**config.mk**
```make
export PLATFORM = asap7
export DESIGN_NAME = stb_controller_flat
export DESIGN_NICKNAME = d
export VERILOG_FILES = /design/src/rtl/stb_controller_if.sv /design/src/rtl/stb_controller.sv /design/src/flat_wrapper.sv
export SDC_FILE = /design/constraint.sdc
export NUM_CORES = 1
export LEC_CHECK = 0
export ABC_AREA = 1
export BUFFER_PORTS_ARGS = -buffer_cell BUFx2_ASAP7_75t_R
export CAP_MARGIN = 20
export CORE_UTILIZATION = 55
export CORNER = WC
export DETAILED_ROUTE_END_ITERATION = 6
export GPL_TIMING_DRIVEN = 0
export PLACE_DENSITY = 0.9
export SLEW_MARGIN = 25
export SYNTH_ARGS = -nofsm -noshare
export SYNTH_HDL_FRONTEND = slang
export SYNTH_SLANG_ARGS = --single-unit
```
**constraint.sdc**
```tcl
# times in ps, capacitances in fF
create_clock -name clk -period 625 [get_ports clk]
set_clock_uncertainty 10 [all_clocks]
set_input_delay 62.5 -clock clk [delete_from_list [all_inputs] [get_ports clk]]
set_output_delay 62.5 -clock clk [all_outputs]
set_load 2 [all_outputs]
```
**src/rtl/stb_controller_if.sv**
```systemverilog
// stb_controller_if: signals between the store-buffer controller and the
// LSU data bus, the DCache and the FIFO datapath.
//   master : LSU/DCache side, drives req, fence and the DCache ack
//   slave  : the controller, drives acks, datapath strobes and status
// FIFO_DEPTH sets the width of stb_count and must match the controller.
interface stb_controller_if #(
  parameter int unsigned FIFO_DEPTH = 4
);
  localparam int unsigned CW = $clog2(FIFO_DEPTH) + 1;

  logic          lsudbus2stb_req;
  logic          lsudbus2stb_fence;
  logic          dcache2stb_ack;
  logic          stb2lsudbus_ack;
  logic          stb2lsudbus_fence_done;
  logic          wr_en;
  logic          rd_sel;
  logic          r_en;
  logic [CW-1:0] stb_count;
  logic          stb_busy;

  modport master (
    output lsudbus2stb_req, lsudbus2stb_fence, dcache2stb_ack,
    input  stb2lsudbus_ack, stb2lsudbus_fence_done, wr_en, rd_sel, r_en,
           stb_count, stb_busy
  );

  modport slave (
    input  lsudbus2stb_req, lsudbus2stb_fence, dcache2stb_ack,
    output stb2lsudbus_ack, stb2lsudbus_fence_done, wr_en, rd_sel, r_en,
           stb_count, stb_busy
  );
endinterface

```
**src/rtl/stb_controller.sv**
```systemverilog
// stb_controller: control FSM for the store-buffer FIFO datapath.
// Accepts LSU stores (zero-latency ack = FIFO write), tracks occupancy
// internally and drains entries to the DCache when the buffer reaches the
// high-water mark, sits idle too long, or a fence is raised. A fence blocks
// new stores, drains to empty and ends with a one-cycle fence_done pulse.
// Ports:
//   clk   : clock, rising edge
//   rst_n : asynchronous active-low reset
//   bus   : stb_controller_if.slave (LSU req/fence/ack, DCache ack,
//           datapath wr_en/rd_sel/r_en, stb_count, stb_busy)
module stb_controller #(
  parameter int unsigned FIFO_DEPTH    = 4,
  parameter int unsigned HIGH_WATER    = 3,
  parameter int unsigned DRAIN_TIMEOUT = 8
) (
  input logic              clk,
  input logic              rst_n,
  stb_controller_if.slave  bus
);

  localparam logic [1:0] IDLE       = 2'd0;
  localparam logic [1:0] DRAIN      = 2'd1;
  localparam logic [1:0] FENCE_DONE = 2'd2;

  localparam int unsigned CW = $clog2(FIFO_DEPTH) + 1;
  localparam int unsigned IW = $clog2(DRAIN_TIMEOUT + 1);

  localparam logic [CW-1:0] DEPTH_C = CW'(FIFO_DEPTH);
  localparam logic [CW-1:0] HW_C    = CW'(HIGH_WATER);
  localparam logic [IW-1:0] TO_C    = IW'(DRAIN_TIMEOUT);
  localparam logic [IW-1:0] TO_M1_C = IW'(DRAIN_TIMEOUT - 1);

  logic [1:0]    state, state_nxt;
  logic [CW-1:0] count, count_nxt;
  logic [IW-1:0] idle_cnt, idle_nxt;
  logic          fence_seen, fence_seen_nxt;
  logic          wr, rd;

  // Gated by rst_n so a request held through reset is not acked.
  assign wr = rst_n && bus.lsudbus2stb_req && (count != DEPTH_C)
              && !bus.lsudbus2stb_fence;
  assign rd = (state == DRAIN) && bus.dcache2stb_ack;

  always_comb begin
    count_nxt = count + CW'(wr) - CW'(rd);
  end

  always_comb begin
    state_nxt = state;
    case (state)
      IDLE: begin
        if (count != '0) begin
          if ((count >= HW_C) || bus.lsudbus2stb_fence ||
              ((idle_cnt == TO_M1_C) && !wr))
            state_nxt = DRAIN;
        end else if (bus.lsudbus2stb_fence) begin
          state_nxt = FENCE_DONE;
        end
      end
      // A started drain runs to empty, regardless of the high-water mark.
      DRAIN: begin
        if (count_nxt == '0)
          state_nxt = fence_seen ? FENCE_DONE : IDLE;
      end
      FENCE_DONE: state_nxt = IDLE;
      default:    state_nxt = IDLE;
    endcase
  end

  always_comb begin
    idle_nxt = '0;
    if ((state == IDLE) && (state_nxt == IDLE) && (count != '0) && !wr)
      idle_nxt = (idle_cnt == TO_C) ? idle_cnt : idle_cnt + IW'(1);
  end

  always_comb begin
    fence_seen_nxt = fence_seen;
    if (state_nxt == FENCE_DONE)
      fence_seen_nxt = 1'b0;
    else if (bus.lsudbus2stb_fence && (state != FENCE_DONE))
      fence_seen_nxt = 1'b1;
  end

  always_ff @(posedge clk or negedge rst_n) begin
    if (!rst_n) begin
      state      <= IDLE;
      count      <= '0;
      idle_cnt   <= '0;
      fence_seen <= 1'b0;
    end else begin
      state      <= state_nxt;
      count      <= count_nxt;
      idle_cnt   <= idle_nxt;
      fence_seen <= fence_seen_nxt;
    end
  end

  assign bus.stb2lsudbus_ack        = wr;
  assign bus.wr_en                  = wr;
  assign bus.r_en                   = rd;
  assign bus.rd_sel                 = (state == DRAIN);
  assign bus.stb2lsudbus_fence_done = (state == FENCE_DONE);
  assign bus.stb_busy               = (state != IDLE);
  assign bus.stb_count              = count;

endmodule

```
**src/flat_wrapper.sv**
```systemverilog
// flat-port wrapper written by rule: the top's interface ports become plain ports
module stb_controller_flat 
#(
  parameter int unsigned FIFO_DEPTH    = 4,
  parameter int unsigned HIGH_WATER    = 3,
  parameter int unsigned DRAIN_TIMEOUT = 8
)
  (clk, rst_n, bus_lsudbus2stb_req, bus_lsudbus2stb_fence, bus_dcache2stb_ack, bus_stb2lsudbus_ack, bus_stb2lsudbus_fence_done, bus_wr_en, bus_rd_sel, bus_r_en, bus_stb_count, bus_stb_busy);
  stb_controller_if #(.FIFO_DEPTH(FIFO_DEPTH)) bus_i ();
  input logic clk;
  input logic rst_n;
  input wire logic [$bits(bus_i.lsudbus2stb_req)-1:0] bus_lsudbus2stb_req;
  input wire logic [$bits(bus_i.lsudbus2stb_fence)-1:0] bus_lsudbus2stb_fence;
  input wire logic [$bits(bus_i.dcache2stb_ack)-1:0] bus_dcache2stb_ack;
  output wire logic [$bits(bus_i.stb2lsudbus_ack)-1:0] bus_stb2lsudbus_ack;
  output wire logic [$bits(bus_i.stb2lsudbus_fence_done)-1:0] bus_stb2lsudbus_fence_done;
  output wire logic [$bits(bus_i.wr_en)-1:0] bus_wr_en;
  output wire logic [$bits(bus_i.rd_sel)-1:0] bus_rd_sel;
  output wire logic [$bits(bus_i.r_en)-1:0] bus_r_en;
  output wire logic [$bits(bus_i.stb_count)-1:0] bus_stb_count;
  output wire logic [$bits(bus_i.stb_busy)-1:0] bus_stb_busy;
  assign bus_i.lsudbus2stb_req = bus_lsudbus2stb_req;
  assign bus_i.lsudbus2stb_fence = bus_lsudbus2stb_fence;
  assign bus_i.dcache2stb_ack = bus_dcache2stb_ack;
  assign bus_stb2lsudbus_ack = bus_i.stb2lsudbus_ack;
  assign bus_stb2lsudbus_fence_done = bus_i.stb2lsudbus_fence_done;
  assign bus_wr_en = bus_i.wr_en;
  assign bus_rd_sel = bus_i.rd_sel;
  assign bus_r_en = bus_i.r_en;
  assign bus_stb_count = bus_i.stb_count;
  assign bus_stb_busy = bus_i.stb_busy;
  stb_controller #(.FIFO_DEPTH(FIFO_DEPTH), .HIGH_WATER(HIGH_WATER), .DRAIN_TIMEOUT(DRAIN_TIMEOUT)) u_core (.clk(clk), .rst_n(rst_n), .bus(bus_i));
endmodule
```
==> results of run 1 <==
-- placed cells by master (no fill, tap or decap), drive strengths merged --
cell,count
XNOR2,3
NAND2,9
NAND3,5
AO21,2
TIEHI,10
OA21,1
INV,17
OAI21,4
OA211,1
XOR2,2
AND3,2
AND2,1
NOR2,10
DFFASRHQN,10
NOR3,4
FA,1
AOI21,2
BUF,20
-- metrics by stage --
stage	hold slack (ps)	std cells	total power [W]	cell area (um2)
6_report	15.10	136	0.0001003	13.46
4_1_cts	14.84	136	0.0001008	13.46
2_1_floorplan	24.25	86	0.00007683	11.11
3_3_place_gp	64.77	131	0.00008564	12.99
5_1_grt	16.19	136	0.0001042	13.46
3_5_place_dp	65.75	131	0.00008720	12.99
-- cell families (layout without fill, tap and decap cells) --
| family | count (synthesis) | after routing | share of synthesized area (%) |
|---|---|---|---|
| buf+inv | 19 | 37 | 9.660 |
| simple gates | 31 | 31 | 34.97 |
| xor+xnor | 5 | 5 | 7.483 |
| other cells | 1 | 10 | 0.4082 |
| flops | 10 | 10 | 35.37 |
| fa+ha+maj | 1 | 1 | 1.905 |
| compound gates | 10 | 10 | 10.20 |
-- critical path, stage by stage (launching register included) --
cell	delay [ps]
DFFASRHQNx1	142
NAND3x2	64
NAND2x2	27
NOR2x1	23
OAI21x1	26
INVx1	29
FAx1	95
NAND2x1	42
AOI21x1	27
AO21x1	37
BUFx2	32
NOR2x1	15
-- cell type report --
class / instances / area share (%)
flip-flops and latches: 10 / 28.17
repair buffers: 14 / 7.584
inverters: 17 / 6.609
well taps: 32 / 6.934
plain buffers: 2 / 1.083
clock buffers: 4 / 2.925
tie cells: 10 / 3.250
multi-input cells: 47 / 43.45
-- synth_stat cells --
master	n	area (um2)
INVx4	1	0.08748
OAI21x1	4	0.4666
XOR2x2	2	0.3208
AND3x1	2	0.1750
OA21x2	1	0.1021
NAND3x2	2	0.5832
AND2x2	1	0.08748
NOR2x1	9	0.7873
NAND2x1	8	0.6998
NOR3x1	4	0.6415
NOR2x2	1	0.1458
AO21x1	2	0.1750
INVx3	1	0.07290
TIEHIx1	1	0.04374
XNOR2x2	3	0.4811
NAND2x2	1	0.1458
FAx1	1	0.2041
INVx1	14	0.6124
NAND3x1	3	0.4811
DFFASRHQNx1	10	3.791
AOI21x1	2	0.2333
INVx6	1	0.1166
BUFx2	2	0.1458
OA211x2	1	0.1166
-- worst paths after layout --
path / start / cells after the start / end / slack, ps
max: u_core.bus.stb_count[1]$_DFF_PN0_ / 11 / u_core.fence_seen$_DFFE_PN0P_ / 28
min: rst_n / 2 / u_core.fence_seen$_DFFE_PN0P_ / 15
max reg2reg: u_core.bus.stb_count[1]$_DFF_PN0_ / 11 / u_core.fence_seen$_DFFE_PN0P_ / 28
min reg2reg: u_core.fence_seen$_DFFE_PN0P_ / 2 / u_core.fence_seen$_DFFE_PN0P_ / 100
max in group asynchronous: rst_n / 2 / u_core.idle_cnt[3]$_DFFE_PN0P_ / 561
min in group clk: bus_lsudbus2stb_fence / 4 / u_core.fence_seen$_DFFE_PN0P_ / 66
-- repair_timing --
item	CTS	global route
hold buffers	1	0
endpoints found under the hold margin	10	0
resized for setup	0	0
-- flip-flops by register name, summed over array words and instances, names as in the netlist --
name / flops
u_core.idle_cnt: 4
u_core.bus.stb_count: 3
u_core.state: 2
u_core.fence_seen: 1
-- where the power goes --
part	internal [W]	total, W	switching, W
Clock	0.00000801	0.0000134	0.00000539
Combinational	0.0000246	0.0000592	0.0000345
Sequential	0.0000197	0.0000277	0.00000797
Total	0.0000523	0.000100	0.0000478
-- layer usage --
| layer | up-vias | global-route usage, % | share of wire (%) |
|---|---|---|---|
| M6 | 0 | 0 | 0 |
| M4 | 15 | 2.020 | 7.1 |
| M1 | 272 | - | - |
| M2 | 390 | 9.779 | 33 |
| M7 | - | 0 | 0 |
| M5 | 0 | 3.416 | 5.9 |
| M3 | 27 | 12.11 | 53 |
==> flow_summary.ini, run 1 <==
[yosys]
postSynthCellCount = 77
yosysWarnings = 1
synth-seq-area-share_pct = 35.37
synth_area_um2 = 10.72
avgSynthCellArea_um2 = 0.1392
synth_seq_cells = 10
yosysUniqueCellTypes = 24

[floorplan]
die_area_um2 = 41.14
num_io_pins = 14
row_count = 16
dieHeight_um = 6.414
start_util_pct = 56.71
die_w_um = 6.414
coreArea_um2 = 18.90

[layout]
nets = 111
ff_latch_area_um2 = 3.791
antennaDiodeCount = 0
fin_util_pct = 71.22
drive_gt1_share_pct = 33.65
multi_input_area_um2 = 5.847
syn2layout_area_growth_pct = 25.58
nFillCells = 105

[routing]
dr.pass1.iters = 2
drtIter0Drc = 3
m3_length_um = 90
vias_per_cell = 5.176
wl_um = 169
remaining_drc_errors = 0
vias = 704
wl_per_cell_um = 1.243
antenna_left = 0
wl_m2_um = 55
wl_m4_um = 12

[status]
status = complete, no violations

[place]
preCtsSetupSlack_ps = 32.21
dp.final_hpwl_um = 141.9
gp_congestion = 0.5079
io_buffers = 13

[timing]
fmax_ghz = 1.676
max_slew_margin_pct = 60.64
finalMaxSlewViolations = 0
setup_viol = 0
worst_pin_slew_ps = 125.9
hold_viol_final = 0
worst_slack_ps = 28.20
min_period_ps = 596.8
period_share_pct = 95.49
rsz0062_at_grt = no
finalSetupTns_ps = 0

[clock_network]
clk_pin_slew_ps = 32
htree_levels = 1
cts_buffer_depth = 2
worstSkewPairLatency_ps = 59
cts_root_buf = BUFx2
cts_tree = built
cts.sinks = 10
cts_setup_buffers = 0
numCtsBuffers = 3

[setup_path]
crit_required_ps = 648
cp.arrival_ps = 619
crit_path_end_kind = flip-flop
worstSetupStartpointType = flip-flop
crit_type = reg -> reg
critical_path.max_fanout = 6

[hold_path]
hold_path_class = in -> async

[global_route]
grt_max_degree = 13
grt_pass1_wl_um = 284
grt_pass1_vias = 701
overflow = 0
grtUsageTotal_pct = 5.595

[flow_run]
maxCapViolCount = 0

[power_and_ir_drop]
p_per_area_nw_per_um2 = 7452
power.leakage_nw = 118.3
vdd_ir_drop_max_uv = 2183
Power figures use the tool's default switching activity.
==> inputs of run 2 (changes only) <==
Settings changed: CELL_PAD_IN_SITES_DETAIL_PLACEMENT set to 1, CELL_PAD_IN_SITES_GLOBAL_PLACEMENT set to 2, CORE_UTILIZATION 55 to 36.
==> run 2 against run 1 <==
Maximum frequency increased by 0.30%. Combinational power decreased by 0.7%. Sequential share of layout area decreased by 0.36 points. Count of clock-buffer cells in the layout unchanged. Highest routed layer unchanged.
==> flow_summary.ini, run 2 (synthesis results as in run 1) <==
[status]
status = complete, no violations

[layout]
nets = 111
syn2layout_area_growth_pct = 27.21
final_common_cell = BUFx2
ff_latch_area_um2 = 3.791
multi_input_area_um2 = 5.847
antennaDiodeCount = 0
largest_register_ffs = 4
largest_register = u_core.idle_cnt
drive_gt1_share_pct = 33.65
nFillCells = 202
layout_common_cells = BUFx2, INVx1, DFFASRHQNx1, TIEHIx1, NOR2x1

[setup_path]
slowest_delay_ps = 142
worstReg2RegEnd = u_core.fence_seen$_DFFE_PN0P_
reg2reg_depth = 11
crit_chain = NAND3x2 > NAND2x2 > NOR2x1 > OAI21x1 > INVx1 > FAx1 > NAND2x1 > AOI21x1 > AO21x1 > BUFx2 > NOR2x1
worstSetupStartpointType = flip-flop
critical_path.max_fanout = 6
crit_required_ps = 647
r2r_slack_ps = 30
critPathSlowestCell = DFFASRHQNx1
crit_type = reg -> reg
timing.rr.start = u_core.bus.stb_count[1]$_DFF_PN0_
cp.arrival_ps = 617
crit_path_end_kind = flip-flop
crit_top_cell = NOR2x1

[floorplan]
die_area_um2 = 55.58
coreArea_um2 = 27.70
num_io_pins = 14
die_w_um = 7.455
start_util_pct = 38.68
row_count = 19
dieHeight_um = 7.455

[place]
gp_congestion = 0.4575
io_buffers = 13
preCtsSetupSlack_ps = 29.62
dp.final_hpwl_um = 149.3

[timing]
min_period_ps = 595.0
max_slew_margin_pct = 59.45
finalSetupTns_ps = 0
setup_viol = 0
hold_viol_final = 0
fmax_ghz = 1.681
rsz0062_at_grt = no
worst_slack_ps = 30.01
period_share_pct = 95.20
worst_pin_slew_ps = 129.8
finalMaxSlewViolations = 0

[clock_network]
cts_setup_buffers = 0
cts_root_buf = BUFx2
clk_pin_slew_ps = 33
worstSkewPairLatency_ps = 58
numCtsBuffers = 3
postCtsHoldBufs = 1
cts_buffer_depth = 2
cts.sinks = 10
cts_tree = built
htree_levels = 1
ctsResizeCount = 0

[routing]
m3_length_um = 84
dr.pass1.iters = 3
wl_m4_um = 9
wl_um = 171
wl_per_cell_um = 1.204
drtIter0Drc = 2
wl_m2_um = 68
remaining_drc_errors = 0
vias_per_cell = 4.683
vias = 665
antenna_left = 0

[hold_path]
hold_path_class = in -> async

[global_route]
grt_max_degree = 13
grt_pass1_wl_um = 305
grt_pass1_vias = 712
overflow = 0
grtUsageTotal_pct = 4.294

[flow_run]
maxCapViolCount = 0

[power_and_ir_drop]
p_per_area_nw_per_um2 = 7307
vdd_ir_drop_max_uv = 3203
power.leakage_nw = 118.3
[run 2: cell counts in the layout (fill, tap and decap cells not counted)]
No cell type changed its count.
[run 2: area by class of cell]
type,instances,share of cell area [%]
plain buffers,2,1.070
clock buffers,4,2.888
inverters,17,6.524
multi-input cells,47,42.89
flip-flops and latches,10,27.81
well taps,38,8.128
tie cells,10,3.209
repair buffers,14,7.487
[run 2: how the worst max path moves through the flow]
stage,startpoint,to,slack [ps],cells after the start
5_1_grt,u_core.bus.stb_count[1]$_DFF_PN0_,u_core.fence_seen$_DFFE_PN0P_,4,11
6_report,u_core.bus.stb_count[1]$_DFF_PN0_,u_core.fence_seen$_DFFE_PN0P_,30,11
3_5_place_dp,rst_n,u_core.fence_seen$_DFFE_PN0P_,30,13
3_3_place_gp,rst_n,u_core.fence_seen$_DFFE_PN0P_,34,13
2_1_floorplan,u_core.bus.stb_count[1]$_DFF_PN0_,u_core.fence_seen$_DFFE_PN0P_,68,11
4_1_cts,u_core.bus.stb_count[1]$_DFF_PN0_,u_core.fence_seen$_DFFE_PN0P_,29,11
[run 2: worst max-delay path: cells and delay by family (launching register included)]
kind / cells / cell delay, ps
buf+inv: 2 / 60
fa+ha+maj: 1 / 95
compound gates: 3 / 88
simple gates: 5 / 172
flops: 1 / 142
[run 2: routing by layer]
metal  GRT usage (%)  part of all wire [%]
M7                 0                     0
M6                 0                     0
M5             2.143                   5.3
M4             1.377                   5.3
M3             8.237                    49
M2             9.295                    40
[run 2: where the power goes]
group          internal (W)  switching (W)
Clock            0.00000801     0.00000518
Combinational     0.0000246      0.0000342
Sequential        0.0000197     0.00000782
[run 2: per-stage QoR]
step / cell area [um2] / total power [W] / cells / hold slack [ps] / util [%]
6_report: 13.63 / 0.00009962 / 142 / 17.20 / 49.21
5_1_grt: 13.63 / 0.0001048 / 142 / 15.33 / 49.21
4_1_cts: 13.63 / 0.0001006 / 142 / 17.30 / 49.21
3_5_place_dp: 13.17 / 0.00008721 / 137 / 67.45 / 47.53
3_3_place_gp: 13.17 / 0.00008626 / 137 / 66.70 / 47.53
2_1_floorplan: 11.11 / 0.00007683 / 86 / 24.25 / -
==> inputs of run 3 (changes only) <==
Settings changed: ABC_AREA 1 to 0, CORE_UTILIZATION 36 to 35.
==> run 3 against run 2 <==
Synthesized cell count shrank 14%. Register-to-register slack barely moved. Largest power group unchanged. Sequential cell count is the same. Highest routed layer unchanged. Critical path type unchanged.
==> flow_summary.ini, run 3 <==
[routing]
m3_length_um = 94
vias_per_cell = 5.152
drtIter0Drc = 36
wl_m2_um = 65
vias = 680
wl_um = 184
dr.pass1.iters = 2
wl_m4_um = 16
antenna_left = 0
wl_per_cell_um = 1.394
remaining_drc_errors = 0

[layout]
drive_gt1_share_pct = 37.50
largest_register_ffs = 4
nFillCells = 188
fin_util_pct = 49.11
layout_common_cells = BUFx2, INVx1, DFFASRHQNx1, TIEHIx1, AND3x1
final_common_cell = BUFx2
final_cell_count_no_fill = 132
nets = 104
antennaDiodeCount = 0
syn2layout_area_growth_pct = 32.53
largest_register = u_core.idle_cnt

[clock_network]
htree_levels = 1
cts_root_buf = BUFx2
cts_tree = built
cts.sinks = 10
cts_buffer_depth = 2
numCtsBuffers = 3
ctsResizeCount = 0
worstSkewPairLatency_ps = 57
clk_pin_slew_ps = 27

[yosys]
synth-seq-area-share_pct = 41.47
synth_area_um2 = 9.142
synth_seq_cells = 10
synth.area.top_cells = DFFASRHQNx1, XNOR2x1, AND3x1
synth_common_cells = INVx1, DFFASRHQNx1, AND3x1
synth_top_cell_area_share_pct = 41.47
postSynthCellCount = 66
yosysUniqueCellTypes = 25
synth_flop_cell = DFFASRHQNx1
synth.most_common_cell = INVx1
synth_top_area_cell = DFFASRHQNx1
yosysWarnings = 1
avgSynthCellArea_um2 = 0.1385
ys_async_sr_fraction_pct = 100.0

[setup_path]
critPathSlowestCell = DFFASRHQNx1
crit_family = simple AND/OR/NAND/NOR gates
crit_required_ps = 638
crit_type = reg -> reg
worstSetupStartpointType = flip-flop
critical_path.max_fanout = 4
critical_path_cell_count = 11
reg2reg_depth = 11
crit_path_end_kind = flip-flop
crit_chain = INVx2 > AND3x1 > OR4x1 > NAND2x1 > AOI21x1 > FAx1 > XNOR2x1 > XNOR2x1 > OR2x2 > OR4x1 > OAI21x1
cp.arrival_ps = 608
slowest_delay_ps = 101
path_buf_inv = 1

[flow_run]
maxCapViolCount = 0

[place]
dp.final_hpwl_um = 142.3
io_buffers = 13
gp_congestion = 0.4633
dp_cells = 124

[floorplan]
die_area_um2 = 50.55
die_w_um = 7.110
coreArea_um2 = 24.67
num_io_pins = 14
row_count = 18
start_util_pct = 37.06
dieHeight_um = 7.110

[timing]
max_slew_margin_pct = 71.44
rsz0062_at_grt = no
setup_viol = 0
fmax_ghz = 1.682
hold_viol_final = 0
min_period_ps = 594.6
finalMaxSlewViolations = 0
worst_pin_slew_ps = 91.40
whs_ps = 18.20
period_share_pct = 95.14

[hold_path]
hold_path_class = in -> async

[global_route]
grt_pass1_vias = 686
grt_max_degree = 13
overflow = 0
grtUsageTotal_pct = 5.030
grt_pass1_wl_um = 316

[power_and_ir_drop]
p_per_area_nw_per_um2 = 7697
power.leakage_nw = 110.6
vdd_ir_drop_max_uv = 2294

[status]
status = complete, no violations
==> run 3: cell types whose count changed after synthesis, sizes merged, moves of 3 or more <==
| cell | before | now |
|---|---|---|
| NOR2 | 10 | 1 |
| NAND2 | 9 | 2 |
| AND4 | 0 | 5 |
| AND3 | 2 | 6 |
| NAND3 | 5 | 1 |
| NOR3 | 4 | 0 |
| OR4 | 0 | 3 |
==> run 3: metal layers <==
metal / GRT usage (%) / part of all wire, % / vias to the layer above
M1: - / - / 255
M2: 10.81 / 35 / 369
M3: 9.748 / 51 / 42
M4: 1.920 / 8.7 / 14
M5: 2.133 / 4.3 / 0
M6: 0 / 0 / 0
M7: 0 / 0 / -
==> run 3: layout make-up <==
cell class / instances / area, um2 / share of cell area [%]
repair buffers: 18 / 1.312 / 10.83
plain buffers: 2 / 0.2187 / 1.805
inverters: 15 / 0.7582 / 6.258
clock buffers: 3 / 0.2187 / 1.805
multi-input cells: 38 / 4.330 / 35.74
well taps: 36 / 1.050 / 8.664
tie cells: 10 / 0.4374 / 3.610
flip-flops and latches: 10 / 3.791 / 31.29
==> run 3: worst register-to-register path, stage delays in order (launching register included) <==
cell         delay, ps
DFFASRHQNx1        101
INVx2               19
AND3x1              27
OR4x1               77
NAND2x1             46
AOI21x1             29
FAx1                45
XNOR2x1             50
XNOR2x1             22
OR2x2               41
OR4x1               62
OAI21x1             32
==> run 3: where the power goes <==
part / leakage, nW / internal (W) / switching [W]
logic: 85.3 / 0.0000295 / 0.0000292
registers: 22.5 / 0.0000208 / 0.00000539
clock network: 2.83 / 0.00000383 / 0.00000453
total: 111 / 0.0000541 / 0.0000391
==> run 3: final timing paths <==
check	startpoint	end	slack [ps]
max in group asynchronous	rst_n	u_core.bus.stb_count[2]$_DFF_PN0_	561
setup / recovery	u_core.bus.stb_count[2]$_DFF_PN0_	u_core.state[1]$_DFF_PN0_	30
hold reg to reg	u_core.fence_seen$_DFFE_PN0P_	u_core.fence_seen$_DFFE_PN0P_	94
hold / removal	rst_n	u_core.state[1]$_DFF_PN0_	18
min in group clk	bus_lsudbus2stb_fence	u_core.state[1]$_DFF_PN0_	56
setup reg to reg	u_core.bus.stb_count[2]$_DFF_PN0_	u_core.state[1]$_DFF_PN0_	30
==> run 3: metrics by stage <==
step / area (um2) / setup slack, ps / power, W / setup TNS, ps
6_report: 12.12 / 30.35 / 0.00009326 / 0
5_1_grt: 12.12 / 9.025 / 0.00009740 / 0
4_1_cts: 11.97 / 3.532 / 0.00009233 / 0
3_5_place_dp: 11.53 / -20.52 / 0.00008231 / -34.28
3_3_place_gp: 11.53 / -14.27 / 0.00008148 / -21.69
2_1_floorplan: 9.535 / 14.68 / 0.00007120 / 0
==> run 3: logic make-up (layout without fill, tap and decap cells) <==
kind of cell | count (synthesis) | count (layout) | synth area share (%)
and+or+nand+nor | 24 | 24 | 25.68
buffers and inverters | 17 | 38 | 10.69
DFF | 10 | 10 | 41.47
AOI/OAI and AO/OA | 7 | 7 | 8.612
xor gates and xnor gates | 5 | 5 | 9.410
adders and majority gates | 2 | 2 | 3.668
other | 1 | 10 | 0.4785
==> run 3: timing repair <==
item | 4_1_cts | 5_1_grt
endpoints found under the hold margin | 10 | 0
gates cloned | 0 | 0
hold buffers | 1 | 0
setup buffers | 2 | 2
setup endpoints to repair | 2 | 2
